**src/rtl/npu_loop_seq_if.sv**
```systemverilog
// Handshake/bus bundle between the ctrl-param block, the loop sequencer and the NPU datapath.
interface npu_loop_seq_if #(
    parameter int unsigned W      = 64,
    parameter int unsigned K      = 3,
    parameter int unsigned CLOG2T = 8,
    parameter int unsigned CLOG2B = 8,
    parameter int unsigned CLOG2C = 8
);
    localparam int unsigned CLOG2W = $clog2(W);
    localparam int unsigned CLOG2K = $clog2(K);

    logic              start;
    logic [CLOG2W-1:0] arv_npu;
    logic [CLOG2K-1:0] arv_ksize;
    logic [CLOG2W-1:0] arv_ckgate;
    logic [CLOG2T-1:0] arv_tile;
    logic [CLOG2B-1:0] arv_ifmaps;
    logic [CLOG2C-1:0] arv_ofmaps;
    logic              ready;
    logic              valid;
    logic [CLOG2K-1:0] cnt_k;
    logic [CLOG2W-1:0] cnt_npu;
    logic [CLOG2T-1:0] cnt_tile;
    logic [CLOG2B-1:0] cnt_ifm;
    logic [CLOG2C-1:0] cnt_ofm;
    logic              first_ifm;
    logic              last_ifm;
    logic [W-1:0]      ck_en;
    logic              busy;
    logic              done;
    logic [31:0]       stall_cnt;

    modport master (
        output start, arv_npu, arv_ksize, arv_ckgate, arv_tile, arv_ifmaps, arv_ofmaps, ready,
        input  valid, cnt_k, cnt_npu, cnt_tile, cnt_ifm, cnt_ofm, first_ifm, last_ifm,
               ck_en, busy, done, stall_cnt
    );

    modport slave (
        input  start, arv_npu, arv_ksize, arv_ckgate, arv_tile, arv_ifmaps, arv_ofmaps, ready,
        output valid, cnt_k, cnt_npu, cnt_tile, cnt_ifm, cnt_ofm, first_ifm, last_ifm,
               ck_en, busy, done, stall_cnt
    );
endinterface

```
**src/rtl/npu_loop_seq.sv**
```systemverilog
// Conv loop-nest sequencer: walks k/npu/tile/ifm/ofm one step per valid/ready handshake.
// Optional stall counter enabled by defining NPU_SEQ_PERF_EN.
module npu_loop_seq #(
    parameter int unsigned W      = 64,
    parameter int unsigned K      = 3,
    parameter int unsigned CLOG2T = 8,
    parameter int unsigned CLOG2B = 8,
    parameter int unsigned CLOG2C = 8
) (
    input logic         clk,
    input logic         rst,
    npu_loop_seq_if.slave bus
);
    localparam int unsigned CLOG2W = $clog2(W);
    localparam int unsigned CLOG2K = $clog2(K);

    typedef enum logic [1:0] {S_IDLE, S_LOAD, S_RUN, S_DONE} state_e;

    state_e            state_q;
    logic [CLOG2K-1:0] k_q, k_d, sk_q;
    logic [CLOG2W-1:0] npu_q, npu_d, snpu_q;
    logic [CLOG2T-1:0] tile_q, tile_d, stile_q;
    logic [CLOG2B-1:0] ifm_q, ifm_d, sifm_q;
    logic [CLOG2C-1:0] ofm_q, ofm_d, sofm_q;
    logic              valid_q, busy_q, done_q, first_q, last_q;
    logic [W-1:0]      ck_en_q, ck_en_d;
    logic              step_c, all_last_c, first_d, last_d;

    // Column enable decode from the live ckgate input; captured on start and again in LOAD.
    always_comb begin
        ck_en_d = '0;
        for (int unsigned i = 0; i < W; i++) begin
            ck_en_d[i] = (i <= 32'(bus.arv_ckgate));
        end
    end

    // Next indices: innermost k wraps at its latched limit and carries outward.
    always_comb begin
        step_c     = valid_q && bus.ready;
        k_d        = k_q;
        npu_d      = npu_q;
        tile_d     = tile_q;
        ifm_d      = ifm_q;
        ofm_d      = ofm_q;
        all_last_c = (k_q == sk_q) && (npu_q == snpu_q) && (tile_q == stile_q) &&
                     (ifm_q == sifm_q) && (ofm_q == sofm_q);
        if (step_c) begin
            if (k_q != sk_q) begin
                k_d = CLOG2K'(k_q + 1'b1);
            end else begin
                k_d = '0;
                if (npu_q != snpu_q) begin
                    npu_d = CLOG2W'(npu_q + 1'b1);
                end else begin
                    npu_d = '0;
                    if (tile_q != stile_q) begin
                        tile_d = CLOG2T'(tile_q + 1'b1);
                    end else begin
                        tile_d = '0;
                        if (ifm_q != sifm_q) begin
                            ifm_d = CLOG2B'(ifm_q + 1'b1);
                        end else begin
                            ifm_d = '0;
                            ofm_d = (ofm_q != sofm_q) ? CLOG2C'(ofm_q + 1'b1) : '0;
                        end
                    end
                end
            end
        end
        first_d = (ifm_d == '0) && (k_d == '0);
        last_d  = (ifm_d == sifm_q) && (k_d == sk_q);
    end

    always_ff @(posedge clk or posedge rst) begin
        if (rst) begin
            state_q <= S_IDLE;
            k_q     <= '0;
            npu_q   <= '0;
            tile_q  <= '0;
            ifm_q   <= '0;
            ofm_q   <= '0;
            sk_q    <= '0;
            snpu_q  <= '0;
            stile_q <= '0;
            sifm_q  <= '0;
            sofm_q  <= '0;
            valid_q <= 1'b0;
            busy_q  <= 1'b0;
            done_q  <= 1'b0;
            first_q <= 1'b0;
            last_q  <= 1'b0;
            ck_en_q <= '0;
        end else begin
            case (state_q)
                S_IDLE: begin
                    if (bus.start) begin
                        state_q <= S_LOAD;
                        busy_q  <= 1'b1;
                        ck_en_q <= ck_en_d;
                    end
                end
                S_LOAD: begin
                    sk_q    <= bus.arv_ksize;
                    snpu_q  <= bus.arv_npu;
                    stile_q <= bus.arv_tile;
                    sifm_q  <= bus.arv_ifmaps;
                    sofm_q  <= bus.arv_ofmaps;
                    k_q     <= '0;
                    npu_q   <= '0;
                    tile_q  <= '0;
                    ifm_q   <= '0;
                    ofm_q   <= '0;
                    first_q <= 1'b1;
                    last_q  <= (bus.arv_ifmaps == '0) && (bus.arv_ksize == '0);
                    valid_q <= 1'b1;
                    ck_en_q <= ck_en_d;
                    state_q <= S_RUN;
                end
                S_RUN: begin
                    if (step_c) begin
                        k_q    <= k_d;
                        npu_q  <= npu_d;
                        tile_q <= tile_d;
                        ifm_q  <= ifm_d;
                        ofm_q  <= ofm_d;
                        if (all_last_c) begin
                            state_q <= S_DONE;
                            valid_q <= 1'b0;
                            done_q  <= 1'b1;
                            first_q <= 1'b0;
                            last_q  <= 1'b0;
                        end else begin
                            first_q <= first_d;
                            last_q  <= last_d;
                        end
                    end
                end
                S_DONE: begin
                    done_q  <= 1'b0;
                    busy_q  <= 1'b0;
                    ck_en_q <= '0;
                    state_q <= S_IDLE;
                end
                default: state_q <= S_IDLE;
            endcase
        end
    end

`ifdef NPU_SEQ_PERF_EN
    logic [31:0] stall_q;

    // Saturating count of RUN cycles where the datapath withheld ready.
    always_ff @(posedge clk or posedge rst) begin
        if (rst) begin
            stall_q <= '0;
        end else if (state_q == S_LOAD) begin
            stall_q <= '0;
        end else if (valid_q && !bus.ready && (stall_q != '1)) begin
            stall_q <= stall_q + 32'd1;
        end
    end

    assign bus.stall_cnt = stall_q;
`else
    assign bus.stall_cnt = 32'd0;
`endif

    assign bus.valid     = valid_q;
    assign bus.cnt_k     = k_q;
    assign bus.cnt_npu   = npu_q;
    assign bus.cnt_tile  = tile_q;
    assign bus.cnt_ifm   = ifm_q;
    assign bus.cnt_ofm   = ofm_q;
    assign bus.first_ifm = first_q;
    assign bus.last_ifm  = last_q;
    assign bus.ck_en     = ck_en_q;
    assign bus.busy      = busy_q;
    assign bus.done      = done_q;
endmodule

```
**src/flat_wrapper.sv**
```systemverilog
// flat-port wrapper written by rule: the top's interface ports become plain ports
module npu_loop_seq_flat 
#(
    parameter int unsigned W      = 64,
    parameter int unsigned K      = 3,
    parameter int unsigned CLOG2T = 8,
    parameter int unsigned CLOG2B = 8,
    parameter int unsigned CLOG2C = 8
)
  (clk, rst, bus_start, bus_arv_npu, bus_arv_ksize, bus_arv_ckgate, bus_arv_tile, bus_arv_ifmaps, bus_arv_ofmaps, bus_ready, bus_valid, bus_cnt_k, bus_cnt_npu, bus_cnt_tile, bus_cnt_ifm, bus_cnt_ofm, bus_first_ifm, bus_last_ifm, bus_ck_en, bus_busy, bus_done, bus_stall_cnt);
  npu_loop_seq_if #(.W(W), .K(K), .CLOG2T(CLOG2T), .CLOG2B(CLOG2B), .CLOG2C(CLOG2C)) bus_i ();
  input logic clk;
  input logic rst;
  input wire logic [$bits(bus_i.start)-1:0] bus_start;
  input wire logic [$bits(bus_i.arv_npu)-1:0] bus_arv_npu;
  input wire logic [$bits(bus_i.arv_ksize)-1:0] bus_arv_ksize;
  input wire logic [$bits(bus_i.arv_ckgate)-1:0] bus_arv_ckgate;
  input wire logic [$bits(bus_i.arv_tile)-1:0] bus_arv_tile;
  input wire logic [$bits(bus_i.arv_ifmaps)-1:0] bus_arv_ifmaps;
  input wire logic [$bits(bus_i.arv_ofmaps)-1:0] bus_arv_ofmaps;
  input wire logic [$bits(bus_i.ready)-1:0] bus_ready;
  output wire logic [$bits(bus_i.valid)-1:0] bus_valid;
  output wire logic [$bits(bus_i.cnt_k)-1:0] bus_cnt_k;
  output wire logic [$bits(bus_i.cnt_npu)-1:0] bus_cnt_npu;
  output wire logic [$bits(bus_i.cnt_tile)-1:0] bus_cnt_tile;
  output wire logic [$bits(bus_i.cnt_ifm)-1:0] bus_cnt_ifm;
  output wire logic [$bits(bus_i.cnt_ofm)-1:0] bus_cnt_ofm;
  output wire logic [$bits(bus_i.first_ifm)-1:0] bus_first_ifm;
  output wire logic [$bits(bus_i.last_ifm)-1:0] bus_last_ifm;
  output wire logic [$bits(bus_i.ck_en)-1:0] bus_ck_en;
  output wire logic [$bits(bus_i.busy)-1:0] bus_busy;
  output wire logic [$bits(bus_i.done)-1:0] bus_done;
  output wire logic [$bits(bus_i.stall_cnt)-1:0] bus_stall_cnt;
  assign bus_i.start = bus_start;
  assign bus_i.arv_npu = bus_arv_npu;
  assign bus_i.arv_ksize = bus_arv_ksize;
  assign bus_i.arv_ckgate = bus_arv_ckgate;
  assign bus_i.arv_tile = bus_arv_tile;
  assign bus_i.arv_ifmaps = bus_arv_ifmaps;
  assign bus_i.arv_ofmaps = bus_arv_ofmaps;
  assign bus_i.ready = bus_ready;
  assign bus_valid = bus_i.valid;
  assign bus_cnt_k = bus_i.cnt_k;
  assign bus_cnt_npu = bus_i.cnt_npu;
  assign bus_cnt_tile = bus_i.cnt_tile;
  assign bus_cnt_ifm = bus_i.cnt_ifm;
  assign bus_cnt_ofm = bus_i.cnt_ofm;
  assign bus_first_ifm = bus_i.first_ifm;
  assign bus_last_ifm = bus_i.last_ifm;
  assign bus_ck_en = bus_i.ck_en;
  assign bus_busy = bus_i.busy;
  assign bus_done = bus_i.done;
  assign bus_stall_cnt = bus_i.stall_cnt;
  npu_loop_seq #(.W(W), .K(K), .CLOG2T(CLOG2T), .CLOG2B(CLOG2B), .CLOG2C(CLOG2C)) u_core (.clk(clk), .rst(rst), .bus(bus_i));
endmodule
```
**config.mk**
```make
export PLATFORM = asap7
export DESIGN_NAME = npu_loop_seq_flat
export DESIGN_NICKNAME = d
export VERILOG_FILES = /design/src/rtl/npu_loop_seq_if.sv /design/src/rtl/npu_loop_seq.sv /design/src/flat_wrapper.sv
export SDC_FILE = /design/constraint.sdc
export NUM_CORES = 1
export LEC_CHECK = 0
export ABC_AREA = 1
export BUFFER_PORTS_ARGS = -buffer_cell BUFx4_ASAP7_75t_R
export CAP_MARGIN = 20
export CELL_PAD_IN_SITES_DETAIL_PLACEMENT = 1
export CELL_PAD_IN_SITES_GLOBAL_PLACEMENT = 1
export CORE_MARGIN = 1.5
export CORE_UTILIZATION = 45
export CORNER = TC
export DETAILED_ROUTE_END_ITERATION = 12
export GPL_TIMING_DRIVEN = 0
export PLACE_DENSITY_LB_ADDON = 0.12
export RECOVER_POWER = 25
export SYNTH_ARGS = -nofsm -noshare
export SYNTH_HDL_FRONTEND = slang
export SYNTH_SLANG_ARGS = --single-unit
```
**constraint.sdc**
```tcl
# times in ps, capacitances in fF
create_clock -name clk -period 470 [get_ports clk]
set_clock_uncertainty 20 [all_clocks]
set_input_delay 70.5 -clock clk [delete_from_list [all_inputs] [get_ports clk]]
set_output_delay 70.5 -clock clk [all_outputs]
set_load 5 [all_outputs]
```
==> flow_metrics.py, run 1 <==
metrics = {
    "timing": {
        "timing.slew.headroom_pct": 24.2,
        "fin_tns_setup_ps": 0,
        "grt_setup_unrepaired": "false",
        "achievable-frequency_mhz": 2400,
        "timing.final.crit_share_pct": 88.7,
        "hold_viol": 0,
        "setup_ws_ps": 53.1,
        "slew_violations": 0,
        "worst-slew-pin-transition_ps": 242,
        "setup_violations": 0,
        "final.min_clock_period_ps": 417,
    },
    "placed_design": {
        "cell_area_placed_um2": 140,
        "gp_routability_congestion": 0.580,
        "detailedPlacementHpwl_um": 2270,
        "pre_cts_slack_ps": 52.1,
        "numPortBuffers": 138,
        "dpl.cell_count": 1260,
    },
    "yosys": {
        "yosys_most_used_dff": "DFFASRHQNx1",
        "synth.lib_cells_used.distinct": 35,
        "netlist.area_leader.share_pct": 44.6,
        "synth_top_cells_by_count": "INVx1 (149), DFFASRHQNx1 (135), NOR2x1 (94), AO21x1 (68), BUFx2 (58)",
        "synth_simple_gate_area_share_pct": 20.0,
        "ys_warn_count": 1,
        "ys_top_cells_by_area": "DFFASRHQNx1 (45%), NOR2x1 (7.2%), INVx1 (5.7%)",
        "post_synth_xor_area_fraction_pct": 7.75,
        "yosys.area.top_type": "DFFASRHQNx1",
        "synthesis.area_um2": 115,
        "synth-seq-cells": 135,
        "post_synthesis_instance_total": 839,
        "async_flop_share_pct": 100,
        "avgSynthCellArea_um2": 0.137,
        "yosysSeqAreaShare_pct": 44.6,
        "yosysMostFrequentCell": "INVx1",
        "synthAdderAreaFrac_pct": 0,
        "post_synthesis_compound_gate_area_fraction_pct": 17.5,
        "synth_comb_area_leader": "simple AND/OR/NAND/NOR gates",
    },
    "finish": {
        "finish.cell_count_without_fillers": 1327,
        "nFillCells": 1890,
        "num_antenna_cells": 0,
        "finalInstanceArea_um2": 148,
        "final_nets": 1240,
        "synthToLayoutAreaGrowth_pct": 28.5,
        "share_of_final_layout_standard_cells_stronger_than_drive_strength_1_pct": 32.2,
    },
    "die": {
        "die-area_um2": 360,
        "die_width_um": 19.0,
        "num_rows": 58,
        "die_height_um": 19.0,
        "initial_core_util_pct": 46.0,
        "core_um2": 249,
        "io_pins": 175,
    },
    "clock_network": {
        "cts.sink_count": 135,
        "clkSlewWorstSetupHoldPaths_ps": 18,
        "post_cts.repair.setup_buffers": 0,
        "ctsLongestPathBuffers": 2,
        "clock_tree.htree_level_count": 4,
        "cts_hold_buf": 34,
        "clk_root_buffer_cell": "BUFx4",
        "post_cts.resized_instances": 0,
        "worst_skew_pair_later_pin_latency_ps": 87,
        "cts_tree": "done",
        "numCtsBuffers": 17,
    },
    "power_and_ir_drop": {
        "power.static_leakage_nw": 108,
        "vdd_drop_max_mv": 5.46,
        "cellPowerDensity_nw_per_um2": 13100,
        "report.power.total_w": 0.00193,
    },
    "job": {
        "cap_viol_max_count": 0,
    },
    "grt": {
        "wire_length_of_the_first_global_routing_pass_um": 4530,
        "via_count_of_the_first_global_routing_pass": 8301,
        "total_routing_usage_gr_pct": 9.81,
        "globalRoutem3Util_pct": 21.0,
        "use_m4_pct": 3.11,
        "grt_overflow_total": 0,
        "groute.layer.m2.usage_pct": 20.9,
        "grt.busiest_layer": "M3",
        "grt_max_degree": 58,
    },
    "routing": {
        "wl_per_cell_um": 2.20,
        "antenna_violating_nets_post_route": 0,
        "route.final.wire_length_um": 2910,
        "drt_iter0_drc": 209,
        "drt_pre_antenna_iters": 3,
        "route.detailed.drc": 0,
        "avgViaCountPerCell": 6.57,
        "via_count": 8721,
    },
    "min_path": {
        "min_path_type": "in -> reg",
    },
    "run_status": {
        "run_status": "completed",
    },
    "critical_path": {
        "end_kind": "asynchronous set/reset pin",
        "cp_data_required_time_ps": 554,
        "worstSetupPathType": "in -> async",
        "critPathMaxFanout": 57,
        "critPathArrivalTime_ps": 501,
        "critPathLaunchType": "primary input",
    },
}
==> kinds of logic (layout without fill, tap and decap cells) <==
group	Yosys count	after routing
simple gates	241	241
buf+inv	220	427
compound gates	186	186
flops	135	135
xor+xnor	55	55
other cells	2	167
==> sequential cells by signal, indices dropped and copies added (netlist names) <==
| signal | cells |
|---|---|
| u_core.bus.busy | 1 |
| u_core.bus.cnt_npu | 6 |
| u_core.bus.last_ifm | 1 |
| u_core.snpu_q | 6 |
| u_core.bus.ck_en | 64 |
| u_core.sifm_q | 8 |
| u_core.bus.cnt_tile | 8 |
| u_core.bus.cnt_ofm | 8 |
| u_core.state_q | 2 |
| u_core.bus.cnt_k | 2 |
| u_core.sk_q | 2 |
| u_core.sofm_q | 8 |
| u_core.bus.first_ifm | 1 |
| u_core.bus.cnt_ifm | 8 |
| u_core.bus.valid | 1 |
| u_core.stile_q | 8 |
| u_core.bus.done | 1 |
==> placed cells by master (no fill, tap or decap), types with 6 or more instances in the layout <==
master,n
INVx1,149
BUFx4,139
DFFASRHQNx1,135
TIEHIx1,135
NOR2x1,94
BUFx2,94
AO21x1,68
NAND2x1,52
AO32x1,41
TIELOx1,32
AND2x2,29
XOR2x2,29
AND3x1,21
XNOR2x2,21
OAI21x1,18
AOI21x1,17
AO221x1,16
BUFx10,16
OR3x1,15
OA21x2,14
INVx2,10
AO22x1,8
NAND3x1,8
INVx6,6
==> worst paths after layout <==
kind / start / to / slack (ps) / depth (start not counted)
min in group asynchronous: rst / u_core.bus.ck_en[2] / 61 / 4
setup / recovery: rst / u_core.bus.cnt_ifm[6] / 53 / 6
setup reg to reg: u_core.state_q[0] / u_core.bus.cnt_tile[4] / 54 / 11
hold / removal: bus_arv_ofmaps[5] / u_core.sofm_q[5] / 7 / 3
hold reg to reg: u_core.bus.cnt_ofm[2] / u_core.bus.cnt_ofm[2] / 47 / 1
max in group clk: u_core.state_q[0] / u_core.bus.cnt_tile[4] / 54 / 11
==> routing by layer <==
metal | up-vias | wire length, um
M1 | 3218 | -
M2 | 4855 | 1070
M3 | 533 | 1490
M4 | 115 | 257
M5 | 0 | 102
M6 | 0 | 0
M7 | - | 0
==> power breakdown <==
group / switching, W / internal (W)
clock: 0.000170 / 0.000170
combinational: 0.000569 / 0.000451
sequential: 0.0000937 / 0.000476
total: 0.000833 / 0.00110
==> layout make-up <==
cell class                 count  area [um^2]  share of cell area [%]
clock inverter                15         1.91                    1.29
tie                          167         7.30                    4.95
buffer                        60         4.40                    2.99
clock buffer                  17         3.37                    2.28
tap                          116         3.38                    2.29
multi-input combinational    482         51.9                    35.2
sequential                   135         51.2                    34.7
timing repair buffer         175         16.8                    11.4
inverter                     160         7.25                    4.91
==> metrics by stage <==
step / utilization [%] / hold slack, ps
6_report: 59.1 / 6.96
5_1_grt: 59.1 / 2.98
4_1_cts: 59.4 / 1.78
3_5_place_dp: 56.3 / 47.7
3_3_place_gp: 55.9 / 45.7
2_1_floorplan: - / 42.8
==> critical path: stages <==
cell	delay, ps
BUFx2	16
BUFx4	24
BUFx2	18
INVx1	98
BUFx2	126
BUFx3	103
Power figures use the tool's default switching activity.
==> run 2, diff against run 1 <==
--- a/config.mk
+++ b/config.mk
@@ -17,6 +17,7 @@
 export GPL_TIMING_DRIVEN = 0
 export PLACE_DENSITY_LB_ADDON = 0.12
 export RECOVER_POWER = 25
+export REMOVE_ABC_BUFFERS = 1
 export SYNTH_ARGS = -nofsm -noshare
 export SYNTH_HDL_FRONTEND = slang
 export SYNTH_SLANG_ARGS = --single-unit
==> run 2 against run 1 <==
Clock power is 5% lower. Combinational power hardly changed. Hold slack worse by 0.40 ps. Critical path type is now reg -> reg.
==> flow_metrics.py, run 2 (synthesis results as in run 1) <==
metrics = {
    "finish": {
        "share_of_final_layout_standard_cells_stronger_than_drive_strength_1_pct": 29.3,
        "largest_register_ff_count": 64,
        "mostFrequentLayoutCell": "INVx1",
        "final_util_pct": 57.8,
        "final_cell_mix": "INVx1 (149), BUFx4 (143), DFFASRHQNx1 (135), TIEHIx1 (135), NOR2x1 (92)",
        "synthToLayoutAreaGrowth_pct": 25.6,
        "final_nets": 1188,
        "num_antenna_cells": 0,
        "nFillCells": 1871,
        "finalInstanceArea_um2": 144,
    },
    "die": {
        "core_um2": 249,
        "die-area_um2": 360,
        "die_width_um": 19.0,
        "die_height_um": 19.0,
        "num_rows": 58,
        "initial_core_util_pct": 46.0,
        "io_pins": 175,
    },
    "routing": {
        "route.final.wire_length_um": 2680,
        "avgViaCountPerCell": 6.52,
        "drt_iter0_drc": 182,
        "via_count": 8310,
        "antenna_violating_nets_post_route": 0,
        "route.detailed.drc": 0,
        "wl_per_cell_um": 2.10,
        "drt_pre_antenna_iters": 4,
    },
    "grt": {
        "total_routing_usage_gr_pct": 9.07,
        "wire_length_of_the_first_global_routing_pass_um": 4260,
        "via_count_of_the_first_global_routing_pass": 8144,
        "grt_max_degree": 57,
        "grt_overflow_total": 0,
    },
    "placed_design": {
        "numPortBuffers": 142,
        "gp_routability_congestion": 0.548,
        "detailedPlacementHpwl_um": 2070,
        "cell_area_placed_um2": 138,
    },
    "critical_path": {
        "worstSetupPathType": "reg -> reg",
        "critPathMaxFanout": 13,
        "critPathLaunchType": "register",
        "setup.worst_path.start": "u_core.state_q[0]",
        "critPathArrivalTime_ps": 486,
        "end_kind": "register",
        "cp_data_required_time_ps": 515,
        "worst_reg2reg_startpoint": "u_core.state_q[0]",
    },
    "timing": {
        "final.min_clock_period_ps": 442,
        "grt_setup_unrepaired": "false",
        "achievable-frequency_mhz": 2260,
        "setup_violations": 0,
        "timing.slew.headroom_pct": 17.5,
        "slew_violations": 0,
        "worst-slew-pin-transition_ps": 264,
        "timing.final.crit_share_pct": 94.0,
        "hold_viol": 0,
    },
    "clock_network": {
        "post_cts.repair.setup_buffers": 0,
        "clock_tree.htree_level_count": 4,
        "worst_skew_pair_later_pin_latency_ps": 86,
        "cts_tree": "done",
        "ctsLongestPathBuffers": 2,
        "cts.sink_count": 135,
        "clk_root_buffer_cell": "BUFx4",
        "clkSlewWorstSetupHoldPaths_ps": 16,
        "numCtsBuffers": 17,
    },
    "power_and_ir_drop": {
        "cellPowerDensity_nw_per_um2": 13200,
        "vdd_drop_max_mv": 5.42,
        "power.static_leakage_nw": 103,
    },
    "run_status": {
        "run_status": "completed",
    },
    "min_path": {
        "min_path_type": "in -> reg",
        "hold_path_startpoint": "bus_arv_ckgate[0]",
    },
    "job": {
        "cap_viol_max_count": 0,
    },
}
run 2: through the flow:
step	setup slack, ps	TNS [ps]	cells	power [W]	hold slack, ps
floorplan	-98.8	-1963	944	0.00132	42.8
global placement	-181	-20613	1202	0.00157	44.6
detailed placement	-5.93	-11.8	1210	0.00159	46.1
CTS	26.3	0	1274	0.00192	2.83
global route	11.6	0	1274	0.00197	1.96
finish	28.2	0	1274	0.00190	6.56
run 2: layout make-up:
| cell class | count | area (um^2) | share of cell area [%] |
|---|---|---|---|
| clock inverter | 13 | 1.40 | 0.970 |
| sequential | 135 | 51.2 | 35.5 |
| clock buffer | 18 | 3.57 | 2.48 |
| tap | 116 | 3.38 | 2.34 |
| inverter | 160 | 7.25 | 5.02 |
| tie | 167 | 7.30 | 5.06 |
| multi-input combinational | 482 | 52.0 | 36.1 |
| timing repair buffer | 183 | 18.2 | 12.6 |
run 2: what timing repair did:
item / CTS / global route
gates resized for setup: 2 / 0
endpoints found under the hold margin: 60 / 0
hold buffers: 33 / 0
setup endpoints to repair: 2 / 0
run 2: path summary, 6_finish.rpt:
path                                         end  slack (ps)  cells after the start
setup / recovery           u_core.bus.cnt_ofm[3]          28                     10
hold / removal              u_core.bus.ck_en[15]           7                      2
setup reg to reg           u_core.bus.cnt_ofm[3]          28                     10
hold reg to reg            u_core.bus.cnt_ofm[2]          45                      1
max in group asynchronous  u_core.bus.cnt_ifm[5]         161                      4
min in group asynchronous   u_core.bus.ck_en[20]          54                      3
run 2: power by group:
group | switching [W] | leakage (nW) | internal, W | total (W)
logic | 0.000561 | 74.7 | 0.000449 | 0.00101
registers | 0.0000931 | 22.0 | 0.000477 | 0.000570
clock network | 0.000151 | 6.76 | 0.000172 | 0.000323
run 2: critical path: stages, from the launching register on:
cell and delay, ps:
DFFASRHQNx1 87, NAND2x2 44, INVx2 23, AND2x2 43, AO21x2 45, INVx2 16
NOR2x2 30, NAND2x2 32, INVx2 26, NAND2x1 23, OA211x2 30
run 2: metal layers:
| layer | part of all wire, % | global-route usage, % | wire (um) | up-vias |
|---|---|---|---|---|
| M1 | - | - | - | 3111 |
| M2 | 39 | 20.5 | 1050 | 4650 |
| M3 | 49 | 18.2 | 1310 | 436 |
| M4 | 8.3 | 3.28 | 222 | 113 |
| M5 | 3.6 | 2.39 | 97 | 0 |
| M6 | 0 | 0 | 0 | 0 |
| M7 | 0 | 0 | 0 | - |
==> run 3, diff against run 2 <==
--- a/config.mk
+++ b/config.mk
@@ -10,7 +10,7 @@
 export CAP_MARGIN = 20
 export CELL_PAD_IN_SITES_DETAIL_PLACEMENT = 1
 export CELL_PAD_IN_SITES_GLOBAL_PLACEMENT = 1
-export CORE_MARGIN = 1.5
+export CORE_MARGIN = 0.5
 export CORE_UTILIZATION = 45
 export CORNER = TC
 export DETAILED_ROUTE_END_ITERATION = 12
==> run 3 against run 2 <==
Worst setup slack better by 2.5 ps. Via count shrank 0.63%. Highest routed layer unchanged. Largest power group unchanged. Utilization down 0.43 points. Sequential share of layout area fell by 0.34 points. Sequential cell count unchanged. Critical path type unchanged. Critical endpoint unchanged. Clock-buffer cell count rose by 1.
==> flow_metrics.py, run 3 (synthesis results as in run 1) <==
metrics = {
    "run_status": {
        "run_status": "completed",
    },
    "timing": {
        "setup_violations": 0,
        "worst-slew-pin-transition_ps": 275,
        "setup_ws_ps": 30.7,
        "grt_setup_unrepaired": "false",
        "hold_viol": 0,
        "fin_tns_setup_ps": 0,
        "final.min_clock_period_ps": 439,
        "timing.final.crit_share_pct": 93.5,
        "slew_violations": 0,
        "timing.slew.headroom_pct": 14.1,
        "achievable-frequency_mhz": 2280,
    },
    "finish": {
        "synthToLayoutAreaGrowth_pct": 26.8,
        "final_nets": 1190,
        "mostFrequentLayoutCell": "INVx1",
        "finish.cell_count_without_fillers": 1279,
        "finalInstanceArea_um2": 146,
        "num_antenna_cells": 0,
        "share_of_final_layout_standard_cells_stronger_than_drive_strength_1_pct": 29.4,
        "final_cell_mix": "INVx1 (149), BUFx4 (143), DFFASRHQNx1 (135), TIEHIx1 (135), NOR2x1 (93)",
        "largest_register_ff_count": 64,
        "nFillCells": 1876,
    },
    "power_and_ir_drop": {
        "report.power.total_w": 0.00193,
        "vdd_drop_max_mv": 5.95,
        "cellPowerDensity_nw_per_um2": 13300,
        "power.static_leakage_nw": 105,
    },
    "critical_path": {
        "critPathMaxFanout": 13,
        "timing.critical_path.to": "u_core.bus.cnt_ofm[3]",
        "r2r.worst_path.cells": 10,
        "end_kind": "register",
        "worstReg2RegEnd": "u_core.bus.cnt_ofm[3]",
        "setup.worst_path.start": "u_core.state_q[0]",
        "worst_reg2reg_startpoint": "u_core.state_q[0]",
        "cp_data_required_time_ps": 517,
        "critPathLaunchType": "register",
        "rrSetupSlack_ps": 31,
        "worstSetupPathType": "reg -> reg",
        "critPathArrivalTime_ps": 486,
    },
    "die": {
        "io_pins": 175,
        "num_rows": 59,
        "die-area_um2": 288,
        "core_um2": 254,
        "die_height_um": 17.0,
        "die_width_um": 17.0,
        "initial_core_util_pct": 45.3,
    },
    "grt": {
        "via_count_of_the_first_global_routing_pass": 7832,
        "total_routing_usage_gr_pct": 10.8,
        "wire_length_of_the_first_global_routing_pass_um": 3970,
        "grt_overflow_total": 0,
        "grt_max_degree": 60,
    },
    "min_path": {
        "min_path_type": "in -> reg",
    },
    "routing": {
        "wl_m3_um": 1270,
        "wl_m4_um": 185,
        "drt_pre_antenna_iters": 4,
        "via_count": 8258,
        "wl_per_cell_um": 1.96,
        "avgViaCountPerCell": 6.46,
        "drt_iter0_drc": 165,
        "routedLengthm2_um": 986,
        "route.detailed.drc": 0,
        "route.final.wire_length_um": 2510,
        "antenna_violating_nets_post_route": 0,
    },
    "clock_network": {
        "worst_skew_pair_later_pin_latency_ps": 86,
        "post_cts.repair.setup_buffers": 0,
        "cts.sink_count": 135,
        "numCtsBuffers": 17,
        "cts_tree": "done",
        "clk_root_buffer_cell": "BUFx4",
        "clkSlewWorstSetupHoldPaths_ps": 19,
        "ctsLongestPathBuffers": 2,
        "clock_tree.htree_level_count": 4,
    },
    "placed_design": {
        "numPortBuffers": 142,
        "pre_cts_slack_ps": 3.20,
        "cell_area_placed_um2": 138,
        "dpl.cell_count": 1213,
        "gp_routability_congestion": 0.553,
        "detailedPlacementHpwl_um": 1860,
    },
    "job": {
        "cap_viol_max_count": 0,
    },
}
==> run 3: cell types whose count changed in the layout (fill, tap and decap cells not counted), sizes merged <==
cell	before	now
BUF	201	204
INV	172	169
CKINVDC	1	4
==> run 3: power by group <==
group	leakage (nW)	internal (W)	switching, W
logic	75.1	0.000450	0.000557
clock network	7.65	0.000186	0.000170
registers	22.0	0.000476	0.0000926
total	105	0.00111	0.000819
==> run 3: critical path, stage by stage (launching register included) <==
cell and delay, ps:
DFFASRHQNx1 84, NAND2x2 43, INVx2 22, AND2x2 42, AO21x2 45, INVx2 17, NOR2x2 30, NAND2x2 33
INVx2 27, NAND2x1 23, OA211x2 29
==> run 3: timing repair <==
action	CTS	global route
hold buffers	34	0
setup endpoints to repair	1	0
endpoints found under the hold margin	52	0
resized for setup	1	0
==> run 3: per-layer routing <==
| layer | GRT usage [%] | part of all wire, % | vias to the layer above |
|---|---|---|---|
| M6 | 0 | 0 | 0 |
| M2 | 25.6 | 39 | 4631 |
| M1 | - | - | 3116 |
| M4 | 2.89 | 7.4 | 106 |
| M7 | 0 | 0 | - |
| M5 | 2.23 | 2.8 | 0 |
| M3 | 22.3 | 50 | 405 |
==> run 3: how the worst min path moves through the flow <==
stage	slack (ps)	from	endpoint	cells after the start
after floorplan	43	u_core.bus.cnt_ofm[2]	u_core.bus.cnt_ofm[2]	1
after global placement	45	u_core.bus.cnt_ofm[2]	u_core.bus.cnt_ofm[2]	1
after detailed placement	46	u_core.bus.cnt_ofm[2]	u_core.bus.cnt_ofm[2]	1
after CTS	3	bus_arv_ckgate[0]	u_core.bus.ck_en[15]	2
after global routing	0.8	bus_arv_ckgate[0]	u_core.bus.ck_en[15]	2
final	4	bus_arv_ckgate[0]	u_core.bus.ck_en[15]	2
==> run 3: through the flow <==
| stage | hold WS, ps | util [%] |
|---|---|---|
| final | 4.02 | 57.4 |
| after global placement | 44.7 | 53.4 |
| after floorplan | 42.8 | - |
| after detailed placement | 46.0 | 54.3 |
| after CTS | 3.37 | 57.7 |
| after global routing | 0.796 | 57.4 |
==> run 3: area by class of cell <==
type / count / area (um^2) / area share (%)
well taps: 118 / 3.44 / 2.36
inverters: 160 / 7.25 / 4.97
repair buffers: 185 / 18.4 / 12.6
tie cells: 167 / 7.30 / 5.02
multi-input cells: 482 / 52.0 / 35.7
clock inverters: 13 / 2.39 / 1.64
flip-flops and latches: 135 / 51.2 / 35.1
clock buffers: 19 / 3.75 / 2.57
